The PDK used here is IHP SG13G2 with a modified .lib file: the timing, capacitance and power values were changed, while the .lef, .gds and wire RC files are unchanged. All results below are for the modified .lib, and differ from what the original PDK gives.

`src/rtl/logic_unit_pipe.sv`:
```
// Pipelined bitwise logic lane for the EX stage: eight ops, zero flag, STAGES register stages,
// valid/ready on both sides and a synchronous flush for branch-mispredict recovery.
module logic_unit_pipe #(
    parameter int WIDTH  = 32,
    parameter int STAGES = 2
) (
    input  logic             clk,
    input  logic             rst_n,
    input  logic             flush,
    input  logic             in_valid,
    output logic             in_ready,
    input  logic [2:0]       op,
    input  logic [WIDTH-1:0] a,
    input  logic [WIDTH-1:0] b,
    output logic             out_valid,
    input  logic             out_ready,
    output logic [WIDTH-1:0] f,
    output logic             zero
);

    // Handshake: a transfer happens on a rising edge where valid and ready are both high.
    // in_ready is low during flush; the output side is unaffected by flush.

    logic [WIDTH-1:0]  res;
    logic [STAGES-1:0] vld_q;
    logic [STAGES-1:0] vld_d;
    logic [STAGES-1:0] rdy;
    logic [STAGES-1:0] load;
    logic [WIDTH-1:0]  f_q [STAGES];
    logic [STAGES-1:0] z_q;

    always_comb begin
        res = '0;
        case (op)
            3'b000:  res = a & b;
            3'b001:  res = a | b;
            3'b010:  res = a ^ b;
            3'b011:  res = ~(a | b);
            3'b100:  res = ~(a & b);
            3'b101:  res = ~(a ^ b);
            3'b110:  res = a & ~b;
            default: res = a;
        endcase
    end

    assign in_ready = !flush && rdy[0];

    genvar k;
    generate
        for (k = 0; k < STAGES; k++) begin : g_stage
            // A stage can take new data unless it and every stage after it is full
            // while the consumer stalls; this keeps the ready chain bubble-free.
            assign rdy[k] = out_ready || !(&vld_q[STAGES-1:k]);
            if (k == 0) begin : g_first
                assign load[k] = rdy[k] && in_valid && !flush;
            end else begin : g_next
                assign load[k] = rdy[k] && vld_q[k-1];
            end
            assign vld_d[k] = flush ? 1'b0 : (rdy[k] ? load[k] : vld_q[k]);
        end
    endgenerate

    always_ff @(posedge clk or negedge rst_n) begin
        if (!rst_n) begin
            vld_q <= '0;
            z_q   <= '0;
            for (int i = 0; i < STAGES; i++) begin
                f_q[i] <= '0;
            end
        end else begin
            vld_q <= vld_d;
            if (load[0]) begin
                f_q[0] <= res;
                z_q[0] <= ~|res;
            end
            for (int i = 1; i < STAGES; i++) begin
                if (load[i]) begin
                    f_q[i] <= f_q[i-1];
                    z_q[i] <= z_q[i-1];
                end
            end
        end
    end

    assign out_valid = vld_q[STAGES-1];
    assign f         = f_q[STAGES-1];
    assign zero      = z_q[STAGES-1];

endmodule

```
`config.mk`:
```
export PLATFORM = ihp-sg13g2
export DESIGN_NAME = logic_unit_pipe
export DESIGN_NICKNAME = d
export VERILOG_FILES = /design/src/rtl/logic_unit_pipe.sv
export SDC_FILE = /design/constraint.sdc
export NUM_CORES = 1
export LEC_CHECK = 0
export BUFFER_PORTS_ARGS = -buffer_cell sg13g2_buf_4
export CORE_ASPECT_RATIO = 2
export CORE_MARGIN = 25
export CORE_UTILIZATION = 40
export CTS_CLUSTER_SIZE = 8
export DETAILED_ROUTE_END_ITERATION = 10
export LIB_FILES = /design/modified/sg13g2_stdcell_typ_1p20V_25C.lib
export PLACE_DENSITY = 0.57
export SYNTH_ARGS = -nofsm -noshare
export SYNTH_HDL_FRONTEND = slang
export SYNTH_SLANG_ARGS = --single-unit
```
`constraint.sdc`:
```
create_clock -name clk -period 3.75 [get_ports clk]
set_clock_uncertainty 0.05 [all_clocks]
set_input_delay 0.5625 -clock clk [delete_from_list [all_inputs] [get_ports clk]]
set_output_delay 0.5625 -clock clk [all_outputs]
set_load 0.005 [all_outputs]
```
`ihp-sg13g2_excerpts/config.mk`:
```
# From ihp-sg13g2/config.mk (excerpt)
# The design's config.mk overrides what is set with ?=.
export DONT_USE_CELLS += \
sg13g2_lgcp_1 \
sg13g2_sighold \
sg13g2_slgcp_1 \
sg13g2_dfrbp_2
export CORE_MARGIN ?= 17.5
export PLACE_DENSITY ?= 0.65
export MIN_ROUTING_LAYER    ?= Metal2
export MAX_ROUTING_LAYER    ?= Metal5
```
`ihp-sg13g2_excerpts/tech.lef`:
```
# From ihp-sg13g2/lef/sg13g2_tech.lef (excerpt)
LAYER Metal1
  TYPE ROUTING ;
  DIRECTION HORIZONTAL ;
  PITCH 0.42 ;
  WIDTH 0.16 ;
END Metal1
LAYER Metal2
  TYPE ROUTING ;
  DIRECTION VERTICAL ;
  PITCH 0.48 ;
  WIDTH 0.20 ;
END Metal2
LAYER Metal3
  TYPE ROUTING ;
  DIRECTION HORIZONTAL ;
  PITCH 0.42 ;
  WIDTH 0.20 ;
END Metal3
LAYER Metal4
  TYPE ROUTING ;
  DIRECTION VERTICAL ;
  PITCH 0.48 ;
  WIDTH 0.20 ;
END Metal4
LAYER Metal5
  TYPE ROUTING ;
  DIRECTION HORIZONTAL ;
  PITCH 0.42 ;
  WIDTH 0.20 ;
END Metal5
# From ihp-sg13g2/lef/sg13g2_stdcell.lef (excerpt)
SITE CoreSite
  CLASS CORE ;
  SIZE 0.48 BY 3.78 ;
END CoreSite
```
`ihp-sg13g2_excerpts/setRC.tcl`:
```
# From ihp-sg13g2/setRC.tcl (excerpt)
# Resistance in kohm and capacitance in pF, per um of wire. Final timing uses extracted values instead.
set_layer_rc -layer Metal2 -resistance 2.53519E-03 -capacitance 1.69121E-04
set_layer_rc -layer Metal3 -resistance 1.54329E-03 -capacitance 1.82832E-04
set_layer_rc -layer Metal4 -resistance 6.31424E-04 -capacitance 1.66454E-04
set_layer_rc -layer Metal5 -resistance 6.84051E-04 -capacitance 8.57431E-05
set_wire_rc -signal -resistance 2.07259E-03 -capacitance 1.73072E-04
set_wire_rc -clock -resistance 2.48603E-03 -capacitance 1.44812E-04
```
`ihp-sg13g2_excerpts/modified/cells.lib`:
```
/* modified .lib (not the original values) */
/* An excerpt, not the whole library; the values are the modified ones that the flow read. It holds,
   for a selection of cell families, the type with the most total area after synthesis. It also
   covers part of the worst setup path after layout. Delay tables are given for some arcs of that
   path, cut to the rows and columns near its slews and loads. Of an arc's conditions, only those
   that set its delay on the path are kept. The other tables are samples, cut to their first index
   points. Everything else is left out. */
/* /design/modified/sg13g2_stdcell_typ_1p20V_25C.lib (modified) */
library (sg13g2_stdcell_typ_1p20V_25C) {
  delay_model : table_lookup;
  capacitive_load_unit (1,pf);
  leakage_power_unit : "1pW";
  time_unit : "1ns";
  voltage_unit : "1V";
  input_threshold_pct_fall : 50;
  input_threshold_pct_rise : 50;
  nom_voltage : 1.2;
  output_threshold_pct_fall : 50;
  output_threshold_pct_rise : 50;
  slew_lower_threshold_pct_fall : 20;
  slew_lower_threshold_pct_rise : 20;
  slew_upper_threshold_pct_fall : 80;
  slew_upper_threshold_pct_rise : 80;
  power_lut_template (POWER_7x7ds1) {
    variable_1 : input_transition_time;
    variable_2 : total_output_net_capacitance;
  }
  lu_table_template (TIMING_DELAY_7x7ds1) {
    variable_1 : input_net_transition;
    variable_2 : total_output_net_capacitance;
  }
  power_lut_template (passive_POWER_7x1ds1) {
    variable_1 : input_transition_time;
  }
  cell (sg13g2_a21o_1) {
    area : 12.7008;
    pin (X) {
      direction : "output";
      function : "((A1*A2)+B1)";
      timing () {
        related_pin : "A1";
        timing_sense : positive_unate;
        timing_type : combinational;
        when : "!B1";
        cell_rise (TIMING_DELAY_7x7ds1) {
          index_1 ("0.0966, 0.174, 0.3294, 0.6408");
          index_2 ("0.001, 0.0234");
          values ( \
            "0.0886487, 0.142469", \
            "0.107971, 0.162645", \
            "0.136431, 0.192145", \
            "0.176601, 0.236229" \
          );
        }
      }
    }
    pin (A1) {
      direction : "input";
      capacitance : 0.00288063;
    }
    pin (A2) {
      direction : "input";
      capacitance : 0.00297578;
    }
    pin (B1) {
      direction : "input";
      capacitance : 0.00278953;
    }
  }
  cell (sg13g2_a22oi_1) {
    area : 10.8486;
    cell_leakage_power : 106.926;
    pin (Y) {
      direction : "output";
      function : "!((A1*A2)+(B1*B2))";
      timing () {
        related_pin : "B2";
        timing_sense : negative_unate;
        timing_type : combinational;
        when : "(A1 * !A2)";
        cell_rise (TIMING_DELAY_7x7ds1) {
          index_1 ("0.0966, 0.174, 0.3294, 0.6408");
          index_2 ("0.001, 0.0234, 0.039");
          values ( \
            "0.0583059, 0.164656, 0.233356", \
            "0.0717441, 0.19028, 0.25967", \
            "0.0898996, 0.235796, 0.311614", \
            "0.114424, 0.305444, 0.397999" \
          );
        }
      }
    }
    pin (A1) {
      direction : "input";
      capacitance : 0.00328983;
    }
    pin (A2) {
      direction : "input";
      capacitance : 0.00328143;
    }
    pin (B1) {
      direction : "input";
      capacitance : 0.00322014;
    }
    pin (B2) {
      direction : "input";
      capacitance : 0.00319631;
    }
  }
  cell (sg13g2_and2_1) {
    area : 9.072;
    cell_leakage_power : 211.919;
    pin (X) {
      direction : "output";
      function : "(A*B)";
      timing () {
        related_pin : "A";
        timing_sense : positive_unate;
        timing_type : combinational;
        cell_rise (TIMING_DELAY_7x7ds1) {
          index_1 ("0.0186, 0.0966, 0.174");
          index_2 ("0.001, 0.0234");
          values ( \
            "0.0570158, 0.116171", \
            "0.084699, 0.144691", \
            "0.102865, 0.163568" \
          );
        }
      }
      internal_power () {
        related_pin : "B";
        rise_power (POWER_7x7ds1) {
          index_1 ("0.0186, 0.0966");
          index_2 ("0.001, 0.0234");
          values ( \
            "0.0115221, 0.0121155", \
            "0.0111586, 0.0116898" \
          );
        }
      }
    }
    pin (A) {
      direction : "input";
      capacitance : 0.00312735;
    }
    pin (B) {
      direction : "input";
      capacitance : 0.00311943;
    }
  }
  cell (sg13g2_buf_1) {
    area : 7.2576;
    cell_leakage_power : 87.1504;
    pin (X) {
      direction : "output";
      function : "A";
      timing () {
        related_pin : "A";
        timing_sense : positive_unate;
        timing_type : combinational;
        cell_rise (TIMING_DELAY_7x7ds1) {
          index_1 ("0.0186, 0.0966, 0.174");
          index_2 ("0.001, 0.0234, 0.039, 0.0648");
          values ( \
            "0.0442338, 0.10263, 0.141413, 0.205429", \
            "0.0738471, 0.132813, 0.171659, 0.235574", \
            "0.0923713, 0.151993, 0.190765, 0.254788" \
          );
        }
      }
    }
    pin (A) {
      direction : "input";
      capacitance : 0.00205968;
    }
  }
  cell (sg13g2_dfrbpq_1) {
    area : 48.9888;
    cell_leakage_power : 495.201;
    pin (Q) {
      direction : "output";
      function : "IQ";
      timing () {
        related_pin : "CLK";
        timing_sense : non_unate;
        timing_type : rising_edge;
        cell_rise (TIMING_DELAY_7x7ds1) {
          index_1 ("0.0186, 0.0966");
          index_2 ("0.001, 0.0234, 0.039");
          values ( \
            "0.126613, 0.17946, 0.214546", \
            "0.157045, 0.210359, 0.245539" \
          );
        }
      }
    }
    pin (CLK) {
      direction : "input";
      capacitance : 0.00310204;
      internal_power () {
        rise_power (passive_POWER_7x1ds1) {
          index_1 ("0.0186, 0.0966");
          values ( \
            "0.00983165, 0.00948784" \
          );
        }
      }
    }
    pin (D) {
      direction : "input";
      capacitance : 0.00158997;
    }
    pin (RESET_B) {
      direction : "input";
      capacitance : 0.00569706;
    }
    ff (IQ,IQN) {
      clear : "RESET_B'";
      clocked_on : "CLK";
      next_state : "D";
    }
  }
  cell (sg13g2_inv_1) {
    area : 5.4432;
    cell_leakage_power : 54.1828;
    pin (Y) {
      direction : "output";
      function : "!(A)";
      timing () {
        related_pin : "A";
        timing_sense : negative_unate;
        timing_type : combinational;
        cell_rise (TIMING_DELAY_7x7ds1) {
          index_1 ("0.0186, 0.0966, 0.174");
          index_2 ("0.001, 0.0234, 0.039");
          values ( \
            "0.0156292, 0.0645216, 0.0973841", \
            "0.0302734, 0.096808, 0.13098", \
            "0.0375891, 0.122383, 0.16054" \
          );
        }
      }
    }
    pin (A) {
      direction : "input";
      capacitance : 0.00344094;
    }
  }
  cell (sg13g2_mux2_1) {
    area : 18.144;
    cell_leakage_power : 371.972;
    pin (X) {
      direction : "output";
      function : "(!S*A0)+(S*A1)";
      timing () {
        related_pin : "A0";
        timing_sense : positive_unate;
        timing_type : combinational;
        cell_rise (TIMING_DELAY_7x7ds1) {
          index_1 ("0.0186, 0.0966");
          index_2 ("0.001, 0.0234, 0.039");
          values ( \
            "0.0715415, 0.135491, 0.175688", \
            "0.103701, 0.167952, 0.208236" \
          );
        }
      }
      internal_power () {
        related_pin : "S";
        rise_power (POWER_7x7ds1) {
          index_1 ("0.0186, 0.0966, 0.174");
          index_2 ("0.001, 0.0234");
          values ( \
            "0.0117998, 0.0122946", \
            "0.0116811, 0.0121507", \
            "0.0116405, 0.0120181" \
          );
        }
      }
    }
    pin (A0) {
      direction : "input";
      capacitance : 0.00241908;
    }
    pin (A1) {
      direction : "input";
      capacitance : 0.00250961;
    }
    pin (S) {
      direction : "input";
      capacitance : 0.00439377;
    }
  }
  cell (sg13g2_nand2b_1) {
    area : 9.072;
    cell_leakage_power : 128.618;
    pin (Y) {
      direction : "output";
      function : "!(!A_N*B)";
    }
    pin (A_N) {
      direction : "input";
      capacitance : 0.0027803;
    }
    pin (B) {
      direction : "input";
      capacitance : 0.00375146;
    }
  }
  cell (sg13g2_nand4_1) {
    area : 10.8864;
    pin (Y) {
      direction : "output";
      function : "!(A*B*C*D)";
      timing () {
        related_pin : "B";
        timing_sense : negative_unate;
        timing_type : combinational;
        cell_fall (TIMING_DELAY_7x7ds1) {
          index_1 ("0.0186, 0.0966, 0.174");
          index_2 ("0.001, 0.0234, 0.039");
          values ( \
            "0.0840434, 0.294054, 0.438408", \
            "0.114583, 0.331845, 0.476908", \
            "0.136332, 0.367682, 0.513811" \
          );
        }
      }
    }
    pin (A) {
      direction : "input";
      capacitance : 0.00356008;
    }
    pin (B) {
      direction : "input";
      capacitance : 0.00373282;
    }
    pin (C) {
      direction : "input";
      capacitance : 0.00375605;
    }
    pin (D) {
      direction : "input";
      capacitance : 0.00371918;
    }
  }
  cell (sg13g2_nor2_1) {
    area : 7.2576;
    cell_leakage_power : 106.971;
    pin (Y) {
      direction : "output";
      function : "!(A+B)";
    }
    pin (A) {
      direction : "input";
      capacitance : 0.00331434;
    }
    pin (B) {
      direction : "input";
      capacitance : 0.00318178;
    }
  }
  cell (sg13g2_nor4_1) {
    area : 10.8864;
    pin (Y) {
      direction : "output";
      function : "!(A+B+C+D)";
      timing () {
        related_pin : "D";
        timing_sense : negative_unate;
        timing_type : combinational;
        cell_rise (TIMING_DELAY_7x7ds1) {
          index_1 ("0.0186, 0.0966, 0.174");
          index_2 ("0.001, 0.0234");
          values ( \
            "0.0570259, 0.272547", \
            "0.0765923, 0.292928", \
            "0.0917896, 0.31461" \
          );
        }
      }
    }
    pin (A) {
      direction : "input";
      capacitance : 0.00325556;
    }
    pin (B) {
      direction : "input";
      capacitance : 0.00327327;
    }
    pin (C) {
      direction : "input";
      capacitance : 0.00323984;
    }
    pin (D) {
      direction : "input";
      capacitance : 0.00308752;
    }
  }
  cell (sg13g2_o21ai_1) {
    area : 9.072;
    cell_leakage_power : 150.702;
    pin (Y) {
      direction : "output";
      function : "!((A1+A2)*B1)";
      timing () {
        related_pin : "A1";
        timing_sense : negative_unate;
        timing_type : combinational;
        cell_rise (TIMING_DELAY_7x7ds1) {
          index_1 ("0.0186, 0.0966");
          index_2 ("0.001, 0.0234, 0.039");
          values ( \
            "0.0614942, 0.205737, 0.304505", \
            "0.0877204, 0.235549, 0.334578" \
          );
        }
      }
    }
    pin (A1) {
      direction : "input";
      capacitance : 0.00320297;
    }
    pin (A2) {
      direction : "input";
      capacitance : 0.00317357;
    }
    pin (B1) {
      direction : "input";
      capacitance : 0.00304915;
    }
  }
  cell (sg13g2_or2_1) {
    area : 9.072;
    pin (X) {
      direction : "output";
      function : "(A+B)";
      timing () {
        related_pin : "A";
        timing_sense : positive_unate;
        timing_type : combinational;
        cell_rise (TIMING_DELAY_7x7ds1) {
          index_1 ("0.0966, 0.174");
          index_2 ("0.0234, 0.039, 0.0648");
          values ( \
            "0.17123, 0.21776, 0.294398", \
            "0.197804, 0.244291, 0.320858" \
          );
        }
      }
    }
    pin (A) {
      direction : "input";
      capacitance : 0.00241938;
    }
    pin (B) {
      direction : "input";
      capacitance : 0.00225118;
    }
  }
  cell (sg13g2_or3_1) {
    area : 12.7008;
    cell_leakage_power : 137.773;
    pin (X) {
      direction : "output";
      function : "(A+B+C)";
    }
    pin (A) {
      direction : "input";
      capacitance : 0.00254235;
    }
    pin (B) {
      direction : "input";
      capacitance : 0.00247708;
    }
    pin (C) {
      direction : "input";
      capacitance : 0.00235502;
    }
  }
}
```
Results with the modified .lib:
# After elaboration in Yosys (flattened, before gate mapping)
# Index checks and enable logic that the tools add are counted.
[totals]
reg_bits = 68
[classes]
n_eq_ne = 6
muxes = 5
n_bitwise = 8
n_reduce_logical = 15
[op_table]
columns = ["op", "n"]
rows = [
  ["one-hot mux 32 bit (7 select lines)", 1],
  ["inverter 32 bit", 4],
  ["bitwise AND 32 bit", 2],
  ["bitwise OR 32 bit", 1],
  ["OR reduction 32 bit", 1],
  ["bitwise XOR 32 bit", 1],
  ["== test 3 bit, second input constant", 3],
  ["== test 3 x 2 -> 1 bit, second input constant", 2],
  ["logical AND 1 bit", 4],
  ["zero test 1 bit", 4],
  ["2-to-1 mux 1 bit", 4],
  ["nonzero test 2 bit", 2],
  ["== test 3 x 1 -> 1 bit, second input constant", 1],
  ["zero test 3 bit", 1],
  ["logical OR 1 bit", 2],
  ["AND reduction 2 bit", 1],
]

# Logic depth before layout (Yosys ltp)
[logic_depth]
word_depth = 7
ltp_mapped = 11

# Worst setup path after synthesis
# No wires, ideal clock.
[synth_path]
path_type = "input to register"
startpoint = "input op[2]"
endpoint = "register z_q[0]"
setup_time_ps = 93
arrival_ps = 1501
t_required_ps = 3607
slack_ps = 2105
cell_stages = 10
path_buffers = 3
cell_sequence = "buf_8 > or2_1 > buf_4 > buf_16 > or3_1 > and4_1 > a22oi_1 > nand4_1 > nor4_1 > a21o_1"
[synth_via]
elab_chain_len = 4
elab_cells_between_ends = 10
classes_between = "eq/ne (6); mux (1); reduce/logical (3)"
[synth_lines]
columns = ["element", "line_no", "text"]
rows = [
  ["from (decl)", "12", "input logic [2:0] op,"],
  ["== test 3 bit (tied with other cells)", "34", "case (op)"],
  ["one-hot mux 32 bit (7 select lines) (*)", "34", ""],
  ["OR reduction 32 bit (*)", "74", "z_q[0] <= ~|res;"],
  ["zero test 1 bit (*)", "74", ""],
  ["to (signal assigned)", "74", ""],
  ["to (signal, indexed assignment)", "79", "z_q[i] <= z_q[i-1];"],
  ["to (decl)", "30", "logic [STAGES-1:0] z_q;"],
]
# Every way passes the cells marked *; elsewhere a longest branch is shown, timed or not.
# A chain may end at the register's enable or synchronous reset.

# Final worst setup path
# Same ends and word-level chain as after synthesis.

# Cells and area after synthesis, for the excerpt's cell types
[synth_cells_by_type]
columns = ["lib_cell", "n", "area_um2"]
rows = [
  ["dfrbpq_1", 68, 3331.2],
  ["mux2_1", 47, 852.8],
  ["and2_1", 62, 562.5],
  ["o21ai_1", 59, 535.2],
  ["a22oi_1", 44, 477.3],
  ["buf_1", 61, 442.7],
  ["nor2_1", 55, 399.2],
  ["nand2b_1", 31, 281.2],
  ["nand4_1", 24, 261.3],
  ["or3_1", 12, 152.4],
  ["a21o_1", 11, 139.7],
  ["or2_1", 14, 127.0],
  ["nor4_1", 11, 119.8],
  ["inv_1", 3, 16.3],
  ["other types (14)", 167, 1798.1],
  ["all cells", 669, 9496.7],
]

# Worst setup path after layout, arc by arc
# Extracted parasitics: loads include the wires, and delays are computed at the effective capacitance, not at the whole load.
[layout_path_start]
path_type = "input to register"
input_arrival_ns = 0.5625
[layout_path_arcs]
columns = ["lib_cell", "pins", "edge_in_out", "input_wire_delay_ns", "input_transition_ns", "load_cap_pF", "arc_delay_ns", "t_out_ns"]
rows = [
  ["buf_4", "A -> X", "rise -> rise", 0.0001, 0.0001, 0.0152, 0.0645, 0.6270],
  ["buf_1", "A -> X", "rise -> rise", 0.0003, 0.0277, 0.0426, 0.1536, 0.7810],
  ["or2_1", "A -> X", "rise -> rise", 0.0006, 0.1589, 0.0298, 0.2113, 0.9928],
  ["buf_1", "A -> X", "rise -> rise", 0.0007, 0.1361, 0.0368, 0.1758, 1.1694],
  ["buf_1", "A -> X", "rise -> rise", 0.0004, 0.1386, 0.0349, 0.1712, 1.3410],
  ["buf_1", "A -> X", "rise -> rise", 0.0009, 0.1317, 0.0424, 0.1885, 1.5304],
  ["nand4_1", "B -> Y", "rise -> fall", 0.0001, 0.1582, 0.0095, 0.2188, 1.7493],
  ["a22oi_1", "B2 -> Y", "fall -> rise", 0.0001, 0.1761, 0.0050, 0.0933, 1.8427],
  ["nand4_1", "B -> Y", "rise -> fall", 0.0000, 0.0734, 0.0052, 0.1455, 1.9882],
  ["nor4_1", "D -> Y", "fall -> rise", 0.0000, 0.1163, 0.0119, 0.1861, 2.1744],
  ["a21o_1", "A1 -> X", "rise -> rise", 0.0003, 0.2029, 0.0025, 0.1169, 2.2915],
]
[layout_capture]
arrival_ns = 2.2915
t_required_ns = 3.8491
slack_ns = 1.5576

Results with the modified .lib:
==> impl_metrics.json <==
{
  "outcome": "finished, violations left",
  "violations": "fanout limit",
  "endpoint": "z_q[0]$_DFFE_PN0P_",
  "floorplan.initialDensity": 0.4064,
  "coreArea_um2": 23370,
  "clock-root-buffer": "buf_8",
  "pwr_density_cell_nw_per_um2": 245.7,
  "grt_pass1_wl_um": 32970,
  "yosys_warnings": 1,
  "crit_path_max_fanout": 8,
  "wl_metal4_um": 751,
  "slew_viol_final": 0,
  "end_kind": "flip-flop",
  "clkTransAtPathRegs_ns": 0.02,
  "die_h_um": 267.9,
  "drt_pass1_iterations": 5,
  "drt_iter0_drc": 342,
  "grt_use_total": 0.06735,
  "fp.dieArea_um2": 42590,
  "timing_worst_setup_path_type": "in2reg",
  "reg2reg_slack_ns": 2.26,
  "netlist_instances": 669,
  "yosysSeqAreaShare": 0.3508,
  "route.detailed.drc": 0,
  "layout-drive-gt1-share": 0.1586,
  "cap_violations": 0,
  "arrival_ns": 2.29,
  "gp_congestion": 0.5235,
  "cpMostUsedCell": "buf_1",
  "cts_tree": "done",
  "first_global_vias": 4991,
  "n_fill_cell": 1397,
  "critical_path.max_stage_delay_ns": 0.22,
  "slowest_stage": "nand4_1",
  "grt-ovfl-total": 0,
  "setup_viol": 0,
  "max_freq_mhz": 456.1,
  "metal3_length_um": 9730,
  "h-tree-depth": 4,
  "ant_nets": 0,
  "synthFlopType": "dfrbpq_1",
  "tns_ns": 0,
  "taps": 0,
  "drt-total-wl_um": 21340,
  "syn-num-nets": 741,
  "num-nets-final": 844,
  "cts_hold_buf": 0,
  "fin_crit_sh": 0.5846,
  "p_leak_uw": 0.7321,
  "worstPathRequired_ns": 3.85,
  "period_minus_slack_ns": 2.192,
  "relSlewSlack": 0.8819,
  "clk_latency_ns": 0.24,
  "vias": 5050,
  "die_w_um": 159.0,
  "synth_area_um2": 9498,
  "detail_route.wl_per_cell_um": 27.28,
  "areaGrowthSynthToFinish_pct": 20.90,
  "hold_class": "reg2reg",
  "hpwlAfterDp_um": 17760,
  "routed_via_density": 6.458,
  "hold_viol": 0,
  "antenna_cells": 0,
  "critical_path.startpoint": "op[2]",
  "cts_sinks": 68,
  "r2r_start": "vld_q[1]$_DFFE_PN0P_",
  "avgSynthCellArea_um2": 14.20,
  "wl_metal2_um": 10850,
  "startpoint_type": "input pin",
  "r2r_end": "f_q[57]$_DFFE_PN0P_",
  "grt_start_max_net_pins": 17,
  "ir_drop_mv": 5.473,
  "cts_resized": 0,
  "instances_no_fill": 782,
  "grt_antenna_before_repair": 0,
  "cts_setup_buffers": 0,
  "ys_types": 28,
  "rsz0062_at_grt": "no",
  "dp_cells": 753,
  "port_buffers": 106,
  "cts_buffers": 17,
  "io-pin-count": 107,
  "drv_fanout": 1,
  "clk_path_buf_depth": 2,
  "row_count": 57,
  "crit_chain": "buf_4, buf_1, or2_1, buf_1, buf_1, buf_1, nand4_1, a22oi_1, nand4_1, nor4_1, a21o_1",
  "ys_ff_latch": 68,
  "worst_pin_slew_ns": 0.2962,
  "reg2regPathDepth": 9
}
sequential cells by signal (all words and copies together), names as in the netlist:
signal	flops
vld_q	2
f_q	32
z_q	2
f	32
metal layers:
metal	track usage	share of wire	vias up
Metal5	0	0	-
Metal4	0.0003141	0.035	0
Metal3	0.1071	0.46	168
Metal2	0.1687	0.51	2240
Metal1	-	-	2642
cells in the mapped netlist, types with 10 or more instances:
library cell	count	area (µm²)
dfrbpq_1	68	3331
and2_1	62	562.5
buf_1	61	442.7
o21ai_1	59	535.2
nor2_1	55	399.2
mux2_1	47	852.8
a22oi_1	44	477.3
nand2_1	33	239.5
nand2b_1	31	281.2
a21oi_1	26	235.9
nand4_1	24	261.3
nand3_1	19	172.4
buf_2	16	145.2
or2_1	14	127.0
a221oi_1	12	174.2
or3_1	12	152.4
a21o_1	11	139.7
nor4_1	11	119.8
and4_1	10	145.2
nor2b_1	10	90.72
through the flow:
step / power (µW) / worst slack (ns) / hold slack [ns] / cell area (µm²) / util
after floorplan: 1475 / 2.105 / 0.1773 / 9498 / -
after global placement: 1717 / 1.363 / 0.1875 / 10670 / 0.4565
after detailed placement: 1725 / 1.274 / 0.1921 / 10670 / 0.4565
after CTS: 2850 / 1.531 / 0.1972 / 11480 / 0.4913
after global routing: 2930 / 1.366 / 0.2106 / 11480 / 0.4913
final: 2821 / 1.558 / 0.1926 / 11480 / 0.4913
kinds of logic (layout without fill, tap and decap cells):
logic type	after synthesis	after routing	synth area share
flip-flops	68	68	0.3508
multiplexers	47	47	0.08980
AO/OA/AOI/OAI	152	152	0.1645
buffers and inverters	93	206	0.09247
AND/OR/NAND/NOR	309	309	0.3024
layout make-up:
class                           instances  area, µm²  share of cell area
Clock buffer                           17      749.3             0.06526
Multi-Input combinational cell        508       5289              0.4606
Sequential cell                        68       3331              0.2901
Inverter                                3      16.33            0.001422
Timing Repair Buffer                  174       2032              0.1770
Clock inverter                         12      65.32            0.005688
how the worst min path moves through the flow:
stage                    startpoint              endpoint  slack, ns  cells past startpoint
3_3_place_gp   vld_q[0]$_DFFE_PN0P_  vld_q[1]$_DFFE_PN0P_       0.19                      2
5_1_grt         f_q[39]$_DFFE_PN0P_   f_q[39]$_DFFE_PN0P_       0.21                      2
3_5_place_dp    f_q[41]$_DFFE_PN0P_   f_q[41]$_DFFE_PN0P_       0.19                      2
4_1_cts         f_q[41]$_DFFE_PN0P_   f_q[41]$_DFFE_PN0P_       0.20                      2
6_report        f_q[41]$_DFFE_PN0P_   f_q[41]$_DFFE_PN0P_       0.19                      2
2_1_floorplan  vld_q[0]$_DFFE_PN0P_  vld_q[1]$_DFFE_PN0P_       0.18                      2
power breakdown:
| group | switching, µW | internal [µW] | total [µW] |
|---|---|---|---|
| logic | 210 | 376 | 586 |
| registers | 54.6 | 1070 | 1120 |
| clock network | 248 | 865 | 1110 |
cell usage in the layout, fill, tap and decap left out:
| cell | instances |
|---|---|
| a21o_1 | 11 |
| a21oi_1 | 26 |
| a221oi_1 | 12 |
| a22oi_1 | 44 |
| and2_1 | 62 |
| and3_1 | 9 |
| and4_1 | 10 |
| buf_1 | 68 |
| buf_16 | 16 |
| buf_4 | 106 |
| buf_8 | 1 |
| dfrbpq_1 | 68 |
| inv_1 | 15 |
| mux2_1 | 47 |
| nand2_1 | 33 |
| nand2b_1 | 31 |
| nand3_1 | 19 |
| nand3b_1 | 9 |
| nand4_1 | 24 |
| nor2_1 | 55 |
| nor2_2 | 1 |
| nor2b_1 | 10 |
| nor3_1 | 9 |
| nor4_1 | 11 |
| o21ai_1 | 59 |
| or2_1 | 14 |
| or3_1 | 12 |
critical path: cells and delay by family:
kind | cells | cell delay [ns]
buf+inv | 5 | 0.75
compound gates | 2 | 0.21
simple gates | 4 | 0.77
Note: power is estimated with default switching activity, not from simulation.
